## src/rtl/serializer_shift.sv

```systemverilog
// Parallel-in, serial-out shift stage: accepts WIDTH-bit words over valid/ready
// and emits them MSB-first, one bit per cycle, over a second valid/ready pair.

module mux2_cell (
  input  logic a_i,
  input  logic b_i,
  input  logic sel_i,
  output logic y_o
);
  assign y_o = sel_i ? a_i : b_i;
endmodule

module serializer_shift #(
  parameter int unsigned WIDTH = 8
) (
  input  logic             Clock,
  input  logic             nReset,
  input  logic [WIDTH-1:0] Data_in,
  input  logic             Load_valid,
  output logic             Load_ready,
  output logic             Serial_out,
  output logic             Serial_valid,
  output logic             Serial_last,
  input  logic             Serial_ready
);

  localparam int unsigned CW = (WIDTH > 1) ? $clog2(WIDTH) : 1;

  typedef enum logic {
    ST_IDLE  = 1'b0,
    ST_SHIFT = 1'b1
  } state_t;

  state_t           state_q, state_d;
  logic [WIDTH-1:0] sr_q, sr_d, inner;
  logic [CW-1:0]    cnt_q, cnt_d;
  logic             last_q, last_d;
  logic             load_hs, bit_xfer;

  assign bit_xfer   = (state_q == ST_SHIFT) & Serial_ready;
  assign Load_ready = nReset & ((state_q == ST_IDLE) | (last_q & Serial_ready));
  assign load_hs    = Load_valid & Load_ready;

  // Two mux levels per bit: shift vs. hold, then load vs. that result.
  // Shifting zeros in means the register is already clear after the last bit.
  for (genvar i = 0; i < int'(WIDTH); i++) begin : g_bit
    logic shift_src;
    if (i == 0) begin : g_lsb
      assign shift_src = 1'b0;
    end else begin : g_upper
      assign shift_src = sr_q[i-1];
    end
    mux2_cell u_inner (
      .a_i  (shift_src),
      .b_i  (sr_q[i]),
      .sel_i(bit_xfer),
      .y_o  (inner[i])
    );
    mux2_cell u_outer (
      .a_i  (Data_in[i]),
      .b_i  (inner[i]),
      .sel_i(load_hs),
      .y_o  (sr_d[i])
    );
  end

  always_ff @(posedge Clock or negedge nReset) begin
    if (!nReset) begin
      state_q <= ST_IDLE;
      sr_q    <= '0;
      cnt_q   <= '0;
      last_q  <= 1'b0;
    end else begin
      state_q <= state_d;
      sr_q    <= sr_d;
      cnt_q   <= cnt_d;
      last_q  <= last_d;
    end
  end

  // Next-state for control; a reload at the last bit wins over going idle.
  always_comb begin
    state_d = state_q;
    cnt_d   = cnt_q;
    last_d  = last_q;
    unique case (state_q)
      ST_IDLE: begin
        if (load_hs) begin
          state_d = ST_SHIFT;
          cnt_d   = '0;
          last_d  = 1'b0;
        end
      end
      ST_SHIFT: begin
        if (load_hs) begin
          state_d = ST_SHIFT;
          cnt_d   = '0;
          last_d  = 1'b0;
        end else if (bit_xfer) begin
          if (last_q) begin
            state_d = ST_IDLE;
            cnt_d   = '0;
            last_d  = 1'b0;
          end else begin
            cnt_d  = cnt_q + CW'(1);
            last_d = (cnt_q == CW'(WIDTH - 2));
          end
        end
      end
    endcase
  end

  assign Serial_out   = sr_q[WIDTH-1];
  assign Serial_valid = (state_q == ST_SHIFT);
  assign Serial_last  = last_q;

endmodule

```

## config.mk

```make
export PLATFORM = ihp-sg13g2
export DESIGN_NAME = serializer_shift
export DESIGN_NICKNAME = d
export VERILOG_FILES = /design/src/rtl/serializer_shift.sv
export SDC_FILE = /design/constraint.sdc
export NUM_CORES = 1
export LEC_CHECK = 0
export BUFFER_PORTS_ARGS = -buffer_cell sg13g2_buf_2
export CAP_MARGIN = 15
export CELL_PAD_IN_SITES_DETAIL_PLACEMENT = 1
export CELL_PAD_IN_SITES_GLOBAL_PLACEMENT = 2
export CORE_AREA = 20 20 83 86
export CTS_CLUSTER_SIZE = 6
export DETAILED_ROUTE_END_ITERATION = 8
export DIE_AREA = 0 0 103 106
export PLACE_DENSITY = 0.83
export RECOVER_POWER = 50
export SYNTH_ARGS = -nofsm -noshare
export SYNTH_HDL_FRONTEND = slang
export SYNTH_SLANG_ARGS = --single-unit
```

## constraint.sdc

```tcl
create_clock -name Clock -period 0.82 [get_ports Clock]
set_input_delay 0.164 -clock Clock [delete_from_list [all_inputs] [get_ports Clock]]
set_output_delay 0.164 -clock Clock [all_outputs]
set_load 0.005 [all_outputs]
```

### Word level (Yosys, flattened, before mapping)

Index checks and enable logic that the tools add are counted.

| word-level totals | value |
|---|---|
| bits in registers | 13 |
| input port bits | 12 |
| output and inout port bits | 4 |
| logic and storage cells | 47 |

| cells by class | value |
|---|---|
| $add $sub $neg | 1 |
| eq/ne operators | 3 |
| muxes and demuxes | 31 |
| bitwise operators | 6 |
| reduce and logical (&&, ||, !) cells | 2 |

Operators with widths:

| operator | number |
|---|---|
| 1-bit 2-to-1 mux | 24 |
| 3-bit 2-to-1 mux | 4 |
| 3-bit one-hot mux with 2 select lines | 1 |
| 1-bit bitwise AND | 4 |
| 1-bit one-hot mux with 2 select lines | 2 |
| 3-bit by 1-bit adder with 3-bit output, second input constant | 1 |
| 3-bit equality test, second input constant | 1 |
| 3-bit by 1-bit inequality test with 1-bit output, second input constant | 1 |
| 2-bit by 1-bit inequality test with 1-bit output, second input constant | 1 |
| 2-bit AND reduction | 1 |
| 2-bit nonzero test | 1 |
| 1-bit NOT | 1 |
| 1-bit OR | 1 |

### Longest topological paths before layout

Gate-level depths: netlist of the first run.

| logic depth | value |
|---|---|
| word-level depth | 6 |
| mapped depth | 5 |
| gate-level depth less buffers | 4 |

### Cells and area by module

From an unflattened synthesis of the first run, not the netlist that was laid out.

| unflattened totals | value |
|---|---|
| cells, all modules | 55 |
| area, all modules | 1177.5 um^2 |

Modules (own cells, without submodules):

| module | times used | cells each | area an instance (um^2) | seq. area each (um^2) |
|---|---|---|---|---|
| serializer_shift | 1 | 39 | 887.2 | 636.9 |
| mux2_cell | 16 | 1 | 18.1 | 0.0 |

### Least setup slack after synthesis of the first run

OpenSTA, ideal clock, no wires.

| timing | value |
|---|---|
| path type | register -> register |
| from | register last_q (netlist: Serial_last) |
| to | register sr_q[1] |
| setup time | 0.122 ns |
| arrival | 0.760 ns |
| required time | 0.698 ns |
| path slack | -0.062 ns |
| stages on the path, launching flop included | 5 |
| path buffers | 0 |
| clock period less this slack | 0.882 ns |
| cells stage by stage | dfrbpq_1 > nand2_2 > a21oi_2 > mux2_1 > mux2_1 |

| on the way | value |
|---|---|
| word-level cells in the longest chain between the ends | 5 |
| elaborated cells between the ends (all ways) | 6 |
| those cells by class | mux (1); bitwise (4); reduce/logical (1) |

RTL lines:

| what | RTL line | source |
|---|---|---|
| start, declared | 37 | `logic last_q, last_d;` |
| start signal, assigned | 77 | `last_q <= last_d;` |
| 1-bit bitwise AND (*) | 41 | `assign Load_ready = nReset & ((state_q == ST_IDLE) \| (last_q & Serial_ready));` |
| 1-bit OR (*) | 41 |  |
| 1-bit bitwise AND (*) | 41 |  |
| 1-bit bitwise AND (*) | 42 | `assign load_hs = Load_valid & Load_ready;` |
| 1-bit 2-to-1 mux / 2-bit nonzero test (equally long branches) | - |  |
| end signal, assigned | 75 | `sr_q <= sr_d;` |
| end, declared | 35 | `logic [WIDTH-1:0] sr_q, sr_d, inner;` |

Every way passes the cells marked *; elsewhere a longest branch is shown, timed or not.
A chain may end at the register's enable or synchronous reset.

### Final worst setup path of the first run

| timing | value |
|---|---|
| from | register last_q (netlist: Serial_last) |
| to | register sr_q[6] |

Same word-level chain as after synthesis.

==> impl_metrics.ini, run 1 <==
[status]
status = finished with violations
violations = setup timing

[synth]
synth_top_area_share_pct = 51.3
synth_top_area_cell = dfrbpq_1
synth_area_leaders = dfrbpq_1, mux2_1, o21ai_1
syn-instance-count = 60
netlist_top_cells_count = mux2_1, dfrbpq_1, nand2_1, o21ai_1, nor2_1
postSynthAreaPerCell_um2 = 20.7
synth_area_um2 = 1240
yosysUniqueCellTypes = 16
synth.most_common_cell = mux2_1
synthFlopType = dfrbpq_1
ys.warnings.count = 1
syn-num-nets = 72
yosys_register_bits = 13
seq_area_frac_synth_pct = 51.3

[route]
wl_metal3_um = 1080
first_iter_violations = 32
dr_wl_metal4_um = 0
ant_nets = 0
dr.pass1.iters = 2
routedWlPerCell_um = 24.8
metal2_length_um = 1250
avgViaCountPerCell = 5.62
wirelength_um = 2330
drc = 0
vias = 528

[worst_setup_path]
ff2ff_setup_slack_ps = -80
endpoint_kind = register
crit_path_max_fanout = 7
cp.required_ps = 890
cp-start-kind = register
crit_type = register to register
crit_arrival_ps = 970

[clocking]
cts_tree = done
insertion_delay_ps = 180
clk_pin_slew_ps = 80
cts_sinks = 13
cts_inserted_buffers = 3
cts.path.max_buffers = 2
h-tree-depth = 1
root_buffer = buf_2

[timing]
drv_fanout = 0
hold_viol = 0
fin_tns_setup_ps = -590
fmax_mhz = 1110
worst_slack_ps = -79.4
finalCritPeriodShare_pct = 110
tightest_slew_ps = 232
finClkSkew_ps = 3.73
setup_viol = 10
slew_headroom_pct = 90.7
rsz0062_at_grt = true
slew_viol_final = 0
min_period_ps = 899

[die]
die_y_um = 106
dieArea_um2 = 10900
ios = 16
taps = 0
fp.dieW_um = 103
start_util_pct = 32.9
floorplan.rows = 16
coreArea_um2 = 3770

[power_and_ir_drop]
power_density_nw_per_um2 = 1510
p_leak_nw = 137
irDropWorstVdd_uv = 7700

[grt]
grt_max_degree = 9
grt_pass1_wl_um = 3820
grt_use_total_pct = 3.23
grt_overflow = 0
antenna_found_initial = 0
grt_pass1_vias = 619

[cells_and_area]
final_area_um2 = 1570
num-nets-final = 107
drive_gt1_share_pct = 36.2
syn_to_final_growth_pct = 26.3
final_util_pct = 41.5
num_antenna_cells = 0

[hold_path]
hold_class = input pin to register

[placed_design]
post-place-ws_ps = -79.9
gp_congestion = 0.493
port_buffers = 15
placed_area_um2 = 1470
place_hpwl_um = 1850

[job]
maxCapViolations = 0
through the flow:
step	cells	hold slack, ps	total power, mW
5_1_grt	94	256	2.51
3_5_place_dp	86	314	2.09
3_3_place_gp	86	307	2.06
4_1_cts	93	254	2.32
6_report	94	258	2.37
2_1_floorplan	60	261	1.85
critical path, cell delays in order (launching register included):
cell,delay (ps)
dfrbpq_2,220
nand2_2,50
buf_1,70
a21oi_2,70
buf_8,100
mux2_1,160
mux2_1,120
flip-flops by register name (all words and copies together), names as in the netlist:
register      flops
sr_q              8
cnt_q             3
Serial_last       1
Serial_valid      1
power by group:
| group | switching, mW | total (mW) | internal (mW) |
|---|---|---|---|
| logic | 0.315 | 0.839 | 0.523 |
| registers | 0.110 | 1.31 | 1.20 |
| clock network | 0.135 | 0.213 | 0.0775 |
| total | 0.561 | 2.37 | 1.81 |
cells by family (layout without fill, tap and decap cells):
| logic type | after synthesis | after routing | synth area share, % |
|---|---|---|---|
| simple gates | 19 | 19 | 13.7 |
| mux | 17 | 17 | 24.9 |
| flops | 13 | 13 | 51.3 |
| compound gates | 9 | 9 | 7.02 |
| buf+inv | 2 | 36 | 3.07 |
final timing paths:
check / from / to / cells after the start
worst max-delay path: Serial_last / sr_q[6] / 6
worst min-delay path: Data_in[7] / sr_q[7] / 3
worst max register to register: Serial_last / sr_q[6] / 6
worst min register to register: cnt_q[2] / cnt_q[2] / 2
max in group asynchronous: nReset / sr_q[4] / 3
min in group asynchronous: nReset / Serial_valid / 2
area by class of cell:
type,count,area (um^2)
clock inverters,1,5.44
fillers,271,2210
clock buffers,3,27.2
flip-flops and latches,13,640
repair buffers,32,318
multi-input cells,45,577
metal layers:
metal | global-route usage (%) | share of wire [%] | up-vias
Metal1 | - | - | 293
Metal2 | 8.23 | 54 | 235
Metal3 | 5.13 | 46 | 0
Metal4 | 0 | 0 | 0
Metal5 | 0 | 0 | -
placed cells by master (no fill, tap or decap), types with 2 or more instances in the layout:
cell type  synthesis  routed
buf_2              0      23
mux2_1            17      17
dfrbpq_1          13      11
buf_1              0       9
o21ai_1            6       6
nand2_1            7       5
nand2_2            2       4
buf_8              1       3
dfrbpq_2           0       2
a21oi_1            2       2
nor2_1             3       2
nand3b_1           2       2
what timing repair did:
action	CTS	global route
hold buffers	0	0
setup buffers	4	1
hold endpoints to repair	0	0
gates resized for setup	4	5
setup endpoints to repair	9	14
(Power assumes the default switching activity.)
==> inputs of run 2 (changes only) <==
Settings changed: BUFFER_PORTS_ARGS -buffer_cell sg13g2_buf_2 to -buffer_cell sg13g2_buf_4.
==> run 2 against run 1 <==
Effect of this change:
- the run still ends with setup timing unresolved
- via count increased by 5.1%
- sequential share of layout area decreased by 3.5 points
- cell count increased by 2.1%
- worst setup slack improved by 2.0 ps
- die area is the same
==> impl_metrics.ini, run 2 (same netlist as run 1, synthesis figures left out) <==
[status]
status = finished with violations
violations = setup timing

[cells_and_area]
layout_commonest_cell = mux2_1
reg_top3 = sr_q: 8 flops, cnt_q: 3 flops
fillers = 259
syn_to_final_growth_pct = 38.2
drive_gt1_share_pct = 40.6
largest_register_ffs = 8
top_register = sr_q
num_antenna_cells = 0
multiInputGateArea_um2 = 584
ff_latch_area_um2 = 640
layout_common_cells = mux2_1, buf_4, dfrbpq_1
num-nets-final = 109

[worst_setup_path]
crit_path_max_fanout = 2
cp.required_ps = 660
slowest_delay_ps = 220
crit_type = register to output port
cp-start-kind = register
worstPathCellList = nand2_2 -> buf_2 -> nand2_2 -> and2_2 -> buf_8
crit_slowest_cell = dfrbpq_2
endpoint_kind = output port
crit_arrival_ps = 730
crit_top_cell = nand2_2

[die]
dieArea_um2 = 10900
coreArea_um2 = 3770
ios = 16
die_y_um = 106
floorplan.rows = 16
fp.dieW_um = 103
start_util_pct = 32.9
taps = 0

[power_and_ir_drop]
p_leak_nw = 132
irDropWorstVdd_uv = 10400
p_sw_uw = 630
power_density_nw_per_um2 = 1510
power_frac_comb_pct = 40.2
internal_power_mw = 1.96
p_sw_share_pct = 24.3
power_frac_seq_pct = 51.5
p_clk_share_pct = 8.3

[timing]
rsz0062_at_grt = true
fmax_mhz = 1110
finClkSkew_ps = 9.50
hold_viol = 0
setup_viol = 10
worst_slack_ps = -77.4
finalCritPeriodShare_pct = 109
slew_headroom_pct = 91.2
drv_fanout = 0
slew_viol_final = 0
fin_tns_setup_ps = -632
min_period_ps = 897
tightest_slew_ps = 221

[placed_design]
port_buffers = 15
place_hpwl_um = 2060
gp_congestion = 0.494
post-place-ws_ps = -92.7

[clocking]
insertion_delay_ps = 180
cts_sinks = 13
cts.path.max_buffers = 2
cts_inserted_buffers = 3
clk_pin_slew_ps = 80
cts_tree = done
cts.hold.buffers_added = 0
root_buffer = buf_2
h-tree-depth = 1

[route]
drc = 0
routedWlPerCell_um = 26.9
wirelength_um = 2590
vias = 555
avgViaCountPerCell = 5.78
ant_nets = 0
dr.pass1.iters = 4
first_iter_violations = 25

[grt]
grt_use_total_pct = 3.52
grt_max_degree = 9
grt_pass1_vias = 637
antenna_found_initial = 0
grt_overflow = 0
grt_pass1_wl_um = 4070

[job]
maxCapViolations = 0

[hold_path]
hold_class = input pin to register
run 2: final cells by class:
cell class	count	share of cell area [%]
clock buffer	3	1.59
sequential	13	37.4
multi-input combinational	45	34.1
clock inverter	1	0.317
timing repair buffer	34	26.7
run 2: worst max-delay path: cells and delay by family (launching register included):
kind / cells / cell delay [ps]
buf+inv: 2 / 150
flops: 1 / 220
simple gates: 3 / 200
run 2: path summary, 6_finish.rpt:
kind / from / to / slack, ps / depth (start not counted)
worst min register to register: sr_q[6] / sr_q[6] / 330 / 1
worst max register to register: Serial_last / sr_q[6] / -70 / 6
min in group asynchronous: nReset / sr_q[1] / 520 / 3
worst max-delay path: Serial_last / Load_ready / -80 / 5
max in group asynchronous: nReset / cnt_q[1] / 50 / 4
worst min-delay path: Data_in[0] / sr_q[0] / 270 / 4
run 2: per-layer routing:
metal	global-route usage, %	share of wire, %	vias up	wire [um]
Metal1	-	-	294	-
Metal2	9.43	53	250	1380
Metal3	5.27	45	9	1170
Metal4	0	1.2	2	31
Metal5	0	0	-	0
run 2: metrics by stage:
stage	instance area, um^2	power (mW)	util (%)	instances	hold slack, ps
3_5_place_dp	1570	2.17	41.6	86	315
4_1_cts	1670	2.47	44.3	95	266
2_1_floorplan	1240	1.85	-	60	261
3_3_place_gp	1570	2.12	41.6	86	308
6_report	1710	2.59	45.4	96	271
5_1_grt	1710	2.71	45.4	96	259
run 2: power by group through the flow:
stage | Clock, mW | Combinational (mW) | Sequential [mW]
global placement | 0 | 0.766 | 1.36
global route | 0.239 | 1.12 | 1.35
floorplan | 0 | 0.537 | 1.32
CTS | 0.216 | 0.922 | 1.34
detailed placement | 0 | 0.807 | 1.37
finish | 0.215 | 1.04 | 1.33
run 2: timing repair:
action	4_1_cts	5_1_grt
resized for setup	7	9
pin swaps	3	2
endpoints found under the setup margin	8	12
setup buffers	5	1
